[config.mk]
export PLATFORM = ihp-sg13g2
export DESIGN_NAME = input_action_scheduler
export DESIGN_NICKNAME = d
export VERILOG_FILES = /design/src/rtl/tetris_pkg.sv /design/src/rtl/frame_tick_gen.sv /design/src/rtl/input_action_scheduler.sv
export SDC_FILE = /design/constraint.sdc
export NUM_CORES = 1
export LEC_CHECK = 0
export CORE_UTILIZATION = 30
export CTS_CLUSTER_SIZE = 5
export DETAILED_ROUTE_END_ITERATION = 16
export DONT_BUFFER_PORTS = 1
export GPL_TIMING_DRIVEN = 0
export HOLD_SLACK_MARGIN = 0.02
export PLACE_DENSITY = 0.44
export SLEW_MARGIN = 15
export SYNTH_ARGS = -nofsm -noshare
export SYNTH_HDL_FRONTEND = slang
export SYNTH_SLANG_ARGS = --single-unit
[constraint.sdc]
create_clock -name clock -period 2.3 [get_ports clock]
set_input_delay 0.115 -clock clock [delete_from_list [all_inputs] [get_ports clock]]
set_output_delay 0.115 -clock clock [all_outputs]
set_load 0.01 [all_outputs]
[src/rtl/tetris_pkg.sv]
// Shared types for the input action scheduler:
// action codes, FSM states and the pending-source bundle.
package tetris_pkg;

  typedef enum logic [2:0] {
    ACT_NONE  = 3'd0,
    ACT_LEFT  = 3'd1,
    ACT_RIGHT = 3'd2,
    ACT_ROT   = 3'd3,
    ACT_DROP  = 3'd4,
    ACT_GRAV  = 3'd5
  } act_e;

  typedef enum logic [1:0] {
    ST_IDLE  = 2'd0,
    ST_OFFER = 2'd1,
    ST_WAIT  = 2'd2
  } state_e;

  typedef struct packed {
    logic grav;
    logic drop;
    logic rot;
    logic left;
    logic right;
  } pend_t;

  // Fixed priority: GRAV > DROP > ROT > LEFT > RIGHT
  function automatic act_e pick_act(pend_t p);
    act_e a;
    a = ACT_NONE;
    if (p.grav)       a = ACT_GRAV;
    else if (p.drop)  a = ACT_DROP;
    else if (p.rot)   a = ACT_ROT;
    else if (p.left)  a = ACT_LEFT;
    else if (p.right) a = ACT_RIGHT;
    return a;
  endfunction

endpackage

[src/rtl/frame_tick_gen.sv]
// Input-frame timer: divides the system clock down to one
// registered single-cycle enable per input frame.
module frame_tick_gen #(
  parameter int CLK_HZ   = 50000000,
  parameter int INPUT_HZ = 60
) (
  input  logic clock,
  input  logic resetn,
  output logic tick_input
);

  localparam int DIV_RAW = CLK_HZ / INPUT_HZ;
  localparam int DIV     = (DIV_RAW < 1) ? 1 : DIV_RAW;
  localparam int CW      = (DIV > 1) ? $clog2(DIV) : 1;
  localparam logic [CW-1:0] LAST = CW'(DIV - 1);

  logic [CW-1:0] r_cnt;
  logic          r_tick;
  logic          w_wrap;

  assign w_wrap = (r_cnt == LAST);

  always_ff @(posedge clock or negedge resetn) begin
    if (!resetn) begin
      r_cnt  <= '0;
      r_tick <= 1'b0;
    end else begin
      r_cnt  <= w_wrap ? '0 : r_cnt + CW'(1);
      r_tick <= w_wrap;
    end
  end

  assign tick_input = r_tick;

endmodule

[src/rtl/input_action_scheduler.sv]
// Coalesces button and gravity requests into pending bits and
// offers one action at a time to the game engine.
module input_action_scheduler
  import tetris_pkg::*;
#(
  parameter int CLK_HZ      = 50000000,
  parameter int INPUT_HZ    = 60,
  parameter int GRAV_FRAMES = 48
) (
  input  logic       clock,
  input  logic       resetn,
  input  logic       btn_left,
  input  logic       btn_right,
  input  logic       btn_rot,
  input  logic       btn_drop,
  input  logic       pause,
  input  logic       act_ready,
  input  logic       act_done,
  output logic       tick_input,
  output logic       act_valid,
  output logic [2:0] act_code,
  output logic       busy
);

  localparam logic [7:0] GLAST = 8'(GRAV_FRAMES - 1);

  logic       w_tick;
  state_e     r_state;
  state_e     w_state_nx;
  act_e       r_code;
  act_e       w_code_nx;
  act_e       w_win;
  pend_t      r_pend;
  pend_t      w_set;
  pend_t      w_clr;
  pend_t      w_cand;
  logic [7:0] r_gcnt;
  logic       w_grav_wrap;
  logic       w_drop_acc;
  logic       w_arb;
  logic       w_lr;

  frame_tick_gen #(
    .CLK_HZ   (CLK_HZ),
    .INPUT_HZ (INPUT_HZ)
  ) u_tick (
    .clock      (clock),
    .resetn     (resetn),
    .tick_input (w_tick)
  );

  assign tick_input = w_tick;

  assign w_grav_wrap = w_tick & ~pause & (r_gcnt == GLAST);
  assign w_drop_acc  = (r_state == ST_OFFER) & act_ready
                     & (r_code == ACT_DROP);
  assign w_arb       = (r_state == ST_IDLE) & ~pause & (|r_pend);
  assign w_lr        = r_pend.left & r_pend.right;

  // Opposing moves cancel each other out of arbitration
  always_comb begin
    w_cand = r_pend;
    if (w_lr) begin
      w_cand.left  = 1'b0;
      w_cand.right = 1'b0;
    end
  end

  assign w_win = pick_act(w_cand);

  always_comb begin
    w_set       = '0;
    w_set.grav  = w_grav_wrap;
    w_set.drop  = btn_drop;
    w_set.rot   = btn_rot;
    w_set.left  = btn_left;
    w_set.right = btn_right;
  end

  always_comb begin
    w_clr = '0;
    if (w_arb) begin
      w_clr.left  = w_lr;
      w_clr.right = w_lr;
      unique case (w_win)
        ACT_GRAV:  w_clr.grav  = 1'b1;
        ACT_DROP:  w_clr.drop  = 1'b1;
        ACT_ROT:   w_clr.rot   = 1'b1;
        ACT_LEFT:  w_clr.left  = 1'b1;
        ACT_RIGHT: w_clr.right = 1'b1;
        default: ;
      endcase
    end
    if (w_drop_acc) w_clr.grav = 1'b1;
  end

  // Set is OR-ed in last so a same-cycle set survives a clear
  always_ff @(posedge clock or negedge resetn) begin
    if (!resetn) begin
      r_pend <= '0;
    end else begin
      r_pend <= pend_t'((r_pend & ~w_clr) | w_set);
    end
  end

  always_ff @(posedge clock or negedge resetn) begin
    if (!resetn) begin
      r_gcnt <= '0;
    end else if (w_drop_acc) begin
      r_gcnt <= '0;
    end else if (w_tick && !pause) begin
      r_gcnt <= (r_gcnt == GLAST) ? 8'd0 : r_gcnt + 8'd1;
    end
  end

  always_ff @(posedge clock or negedge resetn) begin
    if (!resetn) begin
      r_state <= ST_IDLE;
      r_code  <= ACT_NONE;
    end else begin
      r_state <= w_state_nx;
      r_code  <= w_code_nx;
    end
  end

  always_comb begin
    w_state_nx = r_state;
    w_code_nx  = r_code;
    unique case (r_state)
      ST_IDLE: begin
        if (w_arb && w_win != ACT_NONE) begin
          w_state_nx = ST_OFFER;
          w_code_nx  = w_win;
        end
      end
      ST_OFFER: begin
        if (act_ready) w_state_nx = ST_WAIT;
      end
      ST_WAIT: begin
        if (act_done) begin
          w_state_nx = ST_IDLE;
          w_code_nx  = ACT_NONE;
        end
      end
      default: begin
        w_state_nx = ST_IDLE;
        w_code_nx  = ACT_NONE;
      end
    endcase
  end

  assign act_valid = (r_state == ST_OFFER);
  assign busy      = (r_state == ST_WAIT);
  assign act_code  = (r_state == ST_IDLE) ? 3'd0 : r_code;

endmodule

# Word level (Yosys, flattened, before mapping)
# Cells that the tools add are included.
dict set report word_totals {
  reg_bits 39
  latchBits 0
  mem_bits_rw 0
  romBits 0
  input_bits 9
  output_inout_bits 6
  word_cells 71
  mem_count 0
}
dict set report op_classes {
  n_addsub 2
  n_mul 0
  div_mod_pow 0
  magnitude_cmp 0
  n_eq_ne 13
  shifts 0
  mux 25
  bitwise 12
  n_reduce_logical 9
}
# cell n
set ops {}
lappend ops {{$mux W8} 3}
lappend ops {{$add A20 B1 Y20 const B} 1}
lappend ops {{$eq A20 B20 Y1 const B} 1}
lappend ops {{$mux W20} 1}
lappend ops {{$mux W3} 5}
lappend ops {{$mux W2} 7}
lappend ops {{$eq A3 B3 Y1 const B} 3}
lappend ops {{$pmux W3 S3} 1}
lappend ops {{$add A8 B1 Y8 const B} 1}
lappend ops {{$eq A8 B6 Y1 const B} 1}
lappend ops {{$and A1 B1 Y1} 7}
lappend ops {{$eq A3 B2 Y1 const B} 2}
lappend ops {{$mux W1} 6}
lappend ops {{$pmux W2 S3} 1}
lappend ops {{$reduce_and A3 Y1} 2}
lappend ops {{$and A5 B5 Y5} 1}
lappend ops {{$mux W5} 1}
lappend ops {{$not A5 Y5} 1}
lappend ops {{$or A5 B5 Y5} 1}
lappend ops {{$reduce_or A5 Y1} 1}
lappend ops {{$ne A2 B2 Y1 const B} 2}
lappend ops {{$eq A3 B1 Y1 const B} 1}
lappend ops {{$reduce_bool A3 Y1} 1}
lappend ops {{$eq A2 B1 Y1 const B} 1}
lappend ops {{other kinds (7)} 9}

# Depth between registers and ports, before layout
# Gate-level depths: netlist of the first run.
dict set report depth {
  word_depth 14
  ltp_mapped 5
  depth_no_buf 5
}

# Cells and area by module
# A second synthesis of the first run with hierarchy kept.
dict set report unflattened {
  hier_cells 194
  hier_area_um2 3483.6
}
# module instances cells_per_inst area_each_um2 seq_area_each_um2
set by_module_without_submodules {}
lappend by_module_without_submodules {frame_tick_gen 1 91 1760.0 1028.8}
lappend by_module_without_submodules {input_action_scheduler 1 103 1723.6 881.8}

# Worst setup path after synthesis of the first run
# OpenSTA, ideal clock, no wires.
dict set report synth_path {
  path_kind {register -> register}
  start {register u_tick.r_cnt[2]}
  end {register u_tick.r_cnt[18]}
  setup_ns 0.120
  t_arrival_ns 0.945
  required_time_ns 2.180
  path_slack_ns 1.235
  stages_incl_launch_ff 6
  path_buffers 0
  synth_period_minus_slack_ns 1.065
  cell_sequence {dfrbpq_1 -> nand3_1 -> nor4_2 -> nand3_1 -> xor2_1 -> nor2_2}
}
dict set report synth_between {
  elab_chain_cells 2
  word_cells_on_any_way 3
  cone_classes {add/sub (1); eq/ne (1); mux (1)}
}
# element line
set synth_lines {}
lappend synth_lines {{from (decl)} frame_tick_gen.sv:17} ;# logic [CW-1:0] r_cnt;
lappend synth_lines {{from (signal assigned)} frame_tick_gen.sv:28} ;# r_cnt <= w_wrap ? '0 : r_cnt + CW'(1);
lappend synth_lines {{$add A20 B1 Y20 or $eq A20 B20 Y1 (tied branches)} {frame_tick_gen.sv:28, frame_tick_gen.sv:21}}
lappend synth_lines {{$mux W20 *} frame_tick_gen.sv:28}
# Every way passes the cells marked *; elsewhere a longest branch is shown, timed or not.
# A chain may end at the register's enable or synchronous reset.

# Final worst setup path of the first run
dict set report layout_path {
  start {register u_tick.r_cnt[2]}
  end {register u_tick.r_cnt[10]}
}
dict set report layout_between {
  elab_chain_cells 2
  word_cells_on_any_way 3
  cone_classes {add/sub (1); eq/ne (1); mux (1)}
}
# element line
set layout_lines {}
lappend layout_lines {{$eq A20 B20 Y1} frame_tick_gen.sv:21} ;# assign w_wrap = (r_cnt == LAST);
lappend layout_lines {{via u_tick.w_wrap} frame_tick_gen.sv:19} ;# logic w_wrap;
lappend layout_lines {{$mux W20} frame_tick_gen.sv:28}
# The timed path passes the listed nets, and every way through them passes these cells.

==> metrics.txt, run 1 <==
outcome finished, violations left; failing checks max-fanout violations; most common cell after layout, fill and taps aside dfrbpq_1; vias in the first global route 1,337; drt first-iter violations 78; total wire length 5020 um; Hold Path Class primary input to register; worst hold slack 0.0461 ns; P&R area growth vs syn 9.12%; Vias 1,260; # rows 27; drt drc 0; # hold bufs at CTS 8; wire per inst 24.5 um; #FFs+latches synth 39; mean post-synth cell area 18.3 um2; postcts setup bufs 0; Worst setup EP type register; CP Data Required Time 2.41 ns; Clk pin slew, worst setup/hold paths 0.04 ns; Clock Tree Buf Depth 2; antenna cells 0; relative slew slack 67.7%; RSZ-0062 raised after global routing no; max-fanout violation count 1; routability cong. 0.438; Final Hold Fails 0; pwr dens 401 nW/um2; CTS H-tree depth 3; CP arrival 1.50 ns; Die H 141 um; Lkg Pwr 453 nW; Warnings, synthesis 1; synthesized area 3340 um2; worst-margin pin slew 0.810 ns; global-route wire length before repair 8310 um; num ports 15; largest net degree at the start of global routing 32; Initial Util 31.2%; DR vias/cell 6.15; final slew viol count 0; max_cap viols 0; DP Wirelength 3470 um; die area 19,800 um2; Setup CP Type register to register; sequential fraction of the synthesis area 57.2%; library cells used by synthesis 26; tapcells inserted 0; IO Port Bufs 0; most frequent cells in the layout dfrbpq_1, nor2_1, nand2_1, xnor2_1, inv_1; Final ANT Viol Nets 0; grt ovf 0; final worst clock skew 0.00406 ns; antenna violations before repair 0; FMAX 717 MHz; CP Launch Type register; Clock Latency Late Sink 0.22 ns; CTS tree built; Syn Nets 192; Clock Root Buffer buf_4; CP Max Fanout 8; final setup TNS 0 ns; CTS buffer count 9; post_cts resized 0; Die Wd 141 um; Tot Pwr 0.00146 W; Core Area 10,700 um2; final worst path period need 1.39 ns; nets 215; share of cells above drive strength 1 7.32%; Setup-failing EPs final 0; Tot GR Track Use 3.89%; Max IR drop VDD 2.79 mV; First-pass DRT Iterations 4; crit share post-route 60.6%; clock sink count 39; Mapped Cells 183; prevailing post-synth register cell dfrbpq_1
## report_power, final
part           switching, W  total, W  internal, W
logic             0.0000951  0.000158    0.0000628
clock network      0.000149  0.000294     0.000145
registers         0.0000289   0.00101     0.000983
## cell usage after synthesis (all sizes together) (2+ instances only)
library cell / number / area share (%)
a21o: 4 / 1.5
xnor2: 14 / 6.1
nand2b: 4 / 1.1
nor4: 5 / 2.3
nor2: 28 / 6.3
nand2: 14 / 3.0
and3: 2 / 0.76
dfrbpq: 39 / 57
inv: 12 / 2.0
nand4: 6 / 2.0
nand3b: 3 / 1.1
nand3: 11 / 3.0
o21ai: 12 / 3.3
xor2: 11 / 4.8
a21oi: 4 / 1.1
nor2b: 3 / 0.81
nor3: 5 / 1.6
## worst max-delay path: stages, from the launching register on
cell and delay [ns]:
dfrbpq_1 0.22, nand3_1 0.22, or4_1 0.23, nor4_2 0.20
buf_2 0.14, buf_1 0.19, nor2_1 0.08
## cell type report
cell class / instances / area, um2
flip-flops and latches: 39 / 1910
multi-input cells: 131 / 1360
plain buffers: 1 / 9.07
fillers: 712 / 7080
inverters: 12 / 65.3
clock inverters: 1 / 5.44
repair buffers: 12 / 169
clock buffers: 9 / 131
## registers in the layout, summed over array words and instances, names as in the netlist
register / flops
r_pend: 5
r_state: 2
r_gcnt: 8
u_tick.tick_input: 1
u_tick.r_cnt: 20
r_code: 3
## worst paths after layout
kind / slack [ns] / end / startpoint / cells after the start
setup / recovery: 0.91 / u_tick.r_cnt[10] / u_tick.r_cnt[2] / 6
hold / removal: 0.05 / r_gcnt[0] / pause / 3
setup reg to reg: 0.91 / u_tick.r_cnt[10] / u_tick.r_cnt[2] / 6
hold reg to reg: 0.30 / u_tick.r_cnt[16] / u_tick.r_cnt[16] / 1
max in group asynchronous: 1.17 / r_gcnt[3] / resetn / 1
min in group asynchronous: 0.38 / u_tick.r_cnt[9] / resetn / 1
## metal layers
| metal | vias up | routed length (um) | share of wire (%) | global-route usage [%] |
|---|---|---|---|---|
| Metal4 | 0 | 21 | 0.42 | 0 |
| Metal5 | - | 0 | 0 | 0 |
| Metal2 | 564 | 2620 | 52 | 9.55 |
| Metal1 | 691 | - | - | - |
| Metal3 | 5 | 2380 | 47 | 6.38 |
## stage by stage
step,utilization (%),cells,setup slack [ns],area (um2)
after floorplan,-,183,1.23,3340
after detailed placement,31.3,185,0.868,3360
after global routing,34.0,205,0.747,3650
after CTS,33.8,203,0.864,3620
final,34.0,205,0.906,3650
after global placement,31.2,183,1.01,3340
## cell families (layout without fill, tap and decap cells)
kind of cell | after synthesis | count (layout) | share of synthesized area (%)
DFF | 39 | 39 | 57.2
muxes | 1 | 1 | 0.543
and+or+nand+nor | 85 | 85 | 23.3
buffers and inverters | 13 | 35 | 2.23
AOI/OAI and AO/OA | 20 | 20 | 5.86
xor gates and xnor gates | 25 | 25 | 10.9
Power figures use the tool's default switching activity.
==> run 2, diff against run 1 <==
==> constraint.sdc (replaced) <==
create_clock -name clock -period 1.3 [get_ports clock]
set_input_delay 0.065 -clock clock [delete_from_list [all_inputs] [get_ports clock]]
set_output_delay 0.065 -clock clock [all_outputs]
set_load 0.01 [all_outputs]
==> run 2 against run 1 <==
The run still ends with max-fanout violations unresolved. Via count up 1.6%. Global-route usage shrank 0.061 points. Register-to-register slack lost 0.81 ns. Final area up 2.7%. Sequential share of layout area fell by 1.4 points. Fmax up 16%. Critical path type unchanged.
==> metrics.txt, run 2 (same netlist as run 1, synthesis figures left out) <==
P&R area growth vs syn 12.1% (was 9.12%); pwr dens 693 nW/um2 (was 401 nW/um2); DP Wirelength 3470 um (unchanged); crit share post-route 92.5% (was 60.6%); antenna violations before repair 0 (unchanged); Final ANT Viol Nets 0 (unchanged); final worst clock skew 0.00606 ns (was 0.00406 ns); drt drc 0 (unchanged); Clock Root Buffer buf_4 (unchanged); First-pass DRT Iterations 4 (unchanged); CTS H-tree depth 3 (unchanged); Vias 1,280 (was 1,260); most common cell after layout, fill and taps aside dfrbpq_1 (unchanged); # rows 27 (unchanged); global-route wire length before repair 8240 um (was 8310 um); Die Wd 141 um (unchanged); antenna cells 0 (unchanged); Hold Path Class primary input to register (unchanged); CP top delay family simple AND/OR/NAND/NOR gates (unchanged); Clk pin slew, worst setup/hold paths 0.04 ns (about the same); Worst setup EP type register (unchanged); CTS buffer count 9 (unchanged); RSZ-0062 raised after global routing no (unchanged); CP Launch Type register (unchanged); CTS tree built (unchanged); Worst R2R End u_tick.r_cnt[10] (unchanged); worst-margin pin slew 0.236 ns (was 0.810 ns); total wire length 4960 um (was 5020 um); cell breakdown of the critical path nor4_2 > nand4_1 > nor4_2 > buf_2 > buf_2 > nor2_1 (was nand3_1 > or4_1 > nor4_2 > buf_2 > buf_1 > nor2_1); Setup-failing EPs final 0 (unchanged); max_cap viols 0 (unchanged); DR vias/cell 6.10 (was 6.15); Final Hold Fails 0 (unchanged); Buf+Inv Stages, Crit Path 2 (unchanged); reg-to-reg slack, setup 0.1 ns (was 0.91 ns); share of cells above drive strength 1 10.0% (was 7.32%); most flop-heavy register u_tick.r_cnt (unchanged); wire per inst 23.6 um (was 24.5 um); grt ovf 0 (unchanged); final slew viol count 0 (unchanged); worst reg2reg path depth 6 (unchanged); Tot Pwr 0.00259 W (was 0.00146 W); drt first-iter violations 72 (was 78); Max IR drop VDD 5.64 mV (was 2.79 mV); Hold Path End r_code[0] (was r_gcnt[0]); Initial Util 31.2% (unchanged); IO Port Bufs 0 (unchanged); failing checks max-fanout violations (unchanged); max-fanout violation count 1 (unchanged); routability cong. 0.438 (unchanged); CP arrival 1.31 ns (was 1.50 ns); CP Data Required Time 1.41 ns (was 2.41 ns); num ports 15 (unchanged); CP Max Fanout 8 (unchanged); vias in the first global route 1,344 (was 1,337); relative slew slack 90.6% (was 67.7%); Lkg Pwr 447 nW (was 453 nW); die area 19,800 um2 (unchanged); Tot GR Track Use 3.83% (was 3.89%); Worst path slowest cell dfrbpq_1 (was or4_1); clock sink count 39 (unchanged); Max stage delay on crit path 0.24 ns (was 0.23 ns); WHS Path Cells 3 (unchanged); largest net degree at the start of global routing 40 (was 32); Core Area 10,700 um2 (unchanged); Setup CP Type register to register (unchanged); Clock Latency Late Sink 0.23 ns (was 0.22 ns); outcome finished, violations left (unchanged); final worst path period need 1.20 ns (was 1.39 ns); worst flop-to-flop path startpoint u_tick.r_cnt[0] (was u_tick.r_cnt[2]); nets 220 (was 215); Worst Hold Launch pause (unchanged); FMAX 832 MHz (was 717 MHz); Clock Tree Buf Depth 2 (unchanged); most frequent cells in the layout dfrbpq_1, nor2_1, nand2_1, xnor2_1, inv_1 (unchanged); biggest regs u_tick.r_cnt (20), r_gcnt (8), r_pend (5) (unchanged); max FFs per register 20 (unchanged); worst hold slack 0.0406 ns (was 0.0461 ns); Die H 141 um (unchanged); tapcells inserted 0 (unchanged)
run 2: changes by cell type in the layout (fill, tap and decap cells not counted), sizes merged:
cell,delta
dlygate4sd3,-1
buf,+6
run 2: tightest hold or removal path: cells and delay by family:
family | cells | cell delay, ns
compound gates | 2 | 0.10
simple gates | 1 | 0.05
run 2: final cells by class:
| type | count | area (um2) |
|---|---|---|
| plain buffers | 1 | 9.07 |
| clock buffers | 9 | 131 |
| clock inverters | 1 | 5.44 |
| fillers | 712 | 6980 |
| inverters | 12 | 65.3 |
| multi-input cells | 131 | 1380 |
| flip-flops and latches | 39 | 1910 |
| repair buffers | 17 | 245 |
run 2: stage by stage:
step | instance area, um2 | utilization [%] | TNS (ns) | cells | setup slack, ns
6_report | 3740 | 34.9 | 0 | 210 | 0.0981
5_1_grt | 3740 | 34.9 | 0 | 210 | 0.0115
4_1_cts | 3620 | 33.7 | 0 | 203 | 0.00540
3_5_place_dp | 3360 | 31.3 | -0.987 | 185 | -0.132
3_3_place_gp | 3340 | 31.2 | 0 | 183 | 0.0147
2_1_floorplan | 3340 | - | 0 | 183 | 0.235
run 2: worst max path at each step:
stage	from	to	slack, ns	depth (start not counted)
detailed placement	u_tick.r_cnt[2]	u_tick.r_cnt[10]	-0.13	6
global route	u_tick.r_cnt[0]	u_tick.r_cnt[10]	0.01	6
floorplan	u_tick.r_cnt[2]	u_tick.r_cnt[18]	0.23	5
CTS	u_tick.r_cnt[2]	u_tick.r_cnt[18]	0.005	6
finish	u_tick.r_cnt[0]	u_tick.r_cnt[10]	0.1	6
global placement	u_tick.r_cnt[2]	u_tick.r_cnt[9]	0.01	5
run 2: repair_timing:
| action | in CTS | in global routing |
|---|---|---|
| setup buffers | 1 | 5 |
| resized for setup | 1 | 2 |
| pin swaps | 1 | 3 |
| hold buffers | 7 | 2 |
| endpoints found under the hold margin | 46 | 39 |
| endpoints found under the setup margin | 8 | 11 |
run 2: report_power, final:
| group | switching (W) | internal [W] |
|---|---|---|
| clock | 0.000264 | 0.000256 |
| sequential | 0.0000512 | 0.00174 |
| combinational | 0.000168 | 0.000115 |
run 2: per-layer routing:
| metal | vias to the layer above | track usage, % | routed length [um] |
|---|---|---|---|
| Metal1 | 702 | - | - |
| Metal2 | 573 | 9.46 | 2600 |
| Metal3 | 5 | 6.23 | 2330 |
| Metal4 | 0 | 0 | 21 |
| Metal5 | - | 0 | 0 |
==> run 3, diff against run 2 <==
--- a/config.mk
+++ b/config.mk
@@ -12,6 +12,7 @@
 export GPL_TIMING_DRIVEN = 0
 export HOLD_SLACK_MARGIN = 0.02
 export PLACE_DENSITY = 0.44
+export REMOVE_ABC_BUFFERS = 1
 export SLEW_MARGIN = 15
 export SYNTH_ARGS = -nofsm -noshare
 export SYNTH_HDL_FRONTEND = slang
==> run 3 against run 2 <==
The run still ends with max-fanout violations unresolved. Clock skew shrank 0.0024 ns. Final area fell by 0.87%. Largest cell class unchanged. Die area unchanged. Largest power group unchanged. Sequential power about the same. Global-route usage grew 0.077 points. Clock power barely moved. First-iteration DRC count fell by 22%. Via count grew 2.3%. Register-to-register slack improved by 0.04 ns.
==> metrics.txt, run 3 (same netlist as run 1, synthesis figures left out) <==
CP Launch Type register (unchanged); Vias 1,310 (was 1,280); Max IR drop VDD 4.11 mV (was 5.64 mV); clock network fraction of total power 20.1% (about the same); die area 19,800 um2 (unchanged); Die H 141 um (unchanged); total wire length 5090 um (was 4960 um); final setup margin 0.143 ns (was 0.0981 ns); final slew viol count 0 (unchanged); Worst setup EP type register (unchanged); First-pass DRT Iterations 3 (was 4); global-route wire length before repair 8350 um (was 8240 um); Clock Latency Late Sink 0.22 ns (was 0.23 ns); most common cell after layout, fill and taps aside dfrbpq_1 (unchanged); drt first-iter violations 56 (was 72); wire per inst 24.6 um (was 23.6 um); Setup-failing EPs final 0 (unchanged); CP arrival 1.27 ns (was 1.31 ns); DR vias/cell 6.33 (was 6.10); failing checks max-fanout violations (unchanged); share of cells above drive strength 1 9.66% (was 10.0%); Final Hold Fails 0 (unchanged); antenna cells 0 (unchanged); clock sink count 39 (unchanged); tapcells inserted 0 (unchanged); Sw Share 18.8% (was 18.7%); routability cong. 0.439 (was 0.438); crit share post-route 89.0% (was 92.5%); cell breakdown of the critical path nand3_1 > buf_4 > or4_1 > nor4_2 > buf_2 > nand3b_1 > o21ai_1 (was nor4_2 > nand4_1 > nor4_2 > buf_2 > buf_2 > nor2_1); Hold Path Class primary input to asynchronous set/reset pin (was primary input to register); DP Wirelength 3470 um (about the same); Reg power frac 68.9% (was 69.0%); final worst clock skew 0.00363 ns (was 0.00606 ns); final worst path period need 1.16 ns (was 1.20 ns); most flop-heavy register u_tick.r_cnt (unchanged); Int Power 0.00211 W (about the same); vias in the first global route 1,364 (was 1,344); Final ANT Viol Nets 0 (unchanged); Die Wd 141 um (unchanged); Combinational Power Share 10.9% (about the same); pwr dens 700 nW/um2 (was 693 nW/um2); Post-Place Worst Slack 0.0240 ns (was -0.132 ns); max_cap viols 0 (unchanged); outcome finished, violations left (unchanged); Worst path slowest cell dfrbpq_1 (unchanged); Area after DPL 3350 um2 (was 3360 um2); P_sw 0.000489 W (was 0.000484 W); Clock Tree Buf Depth 2 (unchanged); # rows 27 (unchanged); Clock Root Buffer buf_4 (unchanged); Max stage delay on crit path 0.23 ns (was 0.24 ns); RSZ-0062 raised after global routing no (unchanged); P&R area growth vs syn 11.1% (was 12.1%); antenna violations before repair 0 (unchanged); Lkg Pwr 452 nW (was 447 nW); num ports 15 (unchanged); max FFs per register 20 (unchanged); CP Max Fanout 5 (was 8); biggest regs u_tick.r_cnt (20), r_gcnt (8), r_pend (5) (unchanged); CTS buffer count 9 (unchanged); FMAX 864 MHz (was 832 MHz); most frequent cells in the layout dfrbpq_1, nor2_1, nand2_1, xnor2_1, inv_1 (unchanged); grt ovf 0 (unchanged); Clk pin slew, worst setup/hold paths 0.04 ns (about the same); Core Area 10,700 um2 (unchanged); max-fanout violation count 1 (unchanged); Setup CP Type register to register (unchanged); IO Port Bufs 0 (unchanged); CP Data Required Time 1.41 ns (about the same); CTS tree built (unchanged); Initial Util 31.2% (unchanged); Finished Cell Area 3710 um2 (was 3740 um2); CTS H-tree depth 3 (unchanged); relative slew slack 91.8% (was 90.6%); drt drc 0 (unchanged); largest net degree at the start of global routing 40 (unchanged); nets 217 (was 220); worst-margin pin slew 0.205 ns (was 0.236 ns); Tot GR Track Use 3.91% (was 3.83%)
-- run 3: cell count changes in the layout (fill, tap and decap cells not counted) --
cell	delta
buf_1	-3
nor4_1	+1
nor4_2	-1
-- run 3: timing repair --
| item | in CTS | in global routing |
|---|---|---|
| endpoints found under the setup margin | 1 | 9 |
| hold endpoints to repair | 47 | 40 |
| resized for setup | 0 | 2 |
| setup buffers | 2 | 1 |
| hold buffers | 7 | 2 |
| gates cloned | 0 | 0 |
| pin swaps | 1 | 1 |
-- run 3: area by class of cell --
class | instances | area, um2
repair buffers | 15 | 232
fillers | 693 | 7020
flip-flops and latches | 39 | 1910
inverters | 12 | 65.3
clock inverters | 1 | 5.44
clock buffers | 9 | 131
multi-input cells | 131 | 1370
-- run 3: worst max-delay path, delay by kind of cell (launching register included) --
kind	cells	cell delay [ns]
AO/OA/AOI/OAI	1	0.05
buffers and inverters	2	0.25
AND/OR/NAND/NOR	4	0.51
flip-flops	1	0.23
-- run 3: power by group through the flow --
stage,clock (W),combinational (W),sequential (W)
after floorplan,0,0.000199,0.00180
after global placement,0,0.000243,0.00181
after detailed placement,0,0.000250,0.00181
after CTS,0.000538,0.000267,0.00179
after global routing,0.000596,0.000326,0.00180
final,0.000524,0.000284,0.00179
-- run 3: metal layers --
layer   global-route usage (%)  routed length [um]
Metal2                    9.67                2780
Metal3                    6.34                2290
Metal4                       0                  22
Metal5                       0                   0
-- run 3: path summary, 6_finish.rpt --
path	from	to	slack, ns	cells after the start
setup / recovery	u_tick.r_cnt[2]	u_tick.r_cnt[19]	0.14	7
setup reg to reg	u_tick.r_cnt[2]	u_tick.r_cnt[19]	0.14	7
min in group clock	act_done	r_code[0]	0.08	3
hold / removal	resetn	u_tick.r_cnt[3]	0.05	1
max in group asynchronous	resetn	r_code[0]	1.21	1
hold reg to reg	u_tick.r_cnt[16]	u_tick.r_cnt[16]	0.29	1
-- run 3: per-stage QoR --
step / hold WS, ns / instances / total power [W] / util (%) / TNS (ns)
final: 0.0517 / 207 / 0.00260 / 34.6 / 0
after CTS: -0.0485 / 204 / 0.00260 / 33.8 / 0
after detailed placement: 0.158 / 185 / 0.00206 / 31.3 / 0
after floorplan: 0.147 / 182 / 0.00200 / - / 0
after global routing: 0.0235 / 207 / 0.00272 / 34.6 / 0
after global placement: 0.154 / 182 / 0.00205 / 31.1 / -2.06
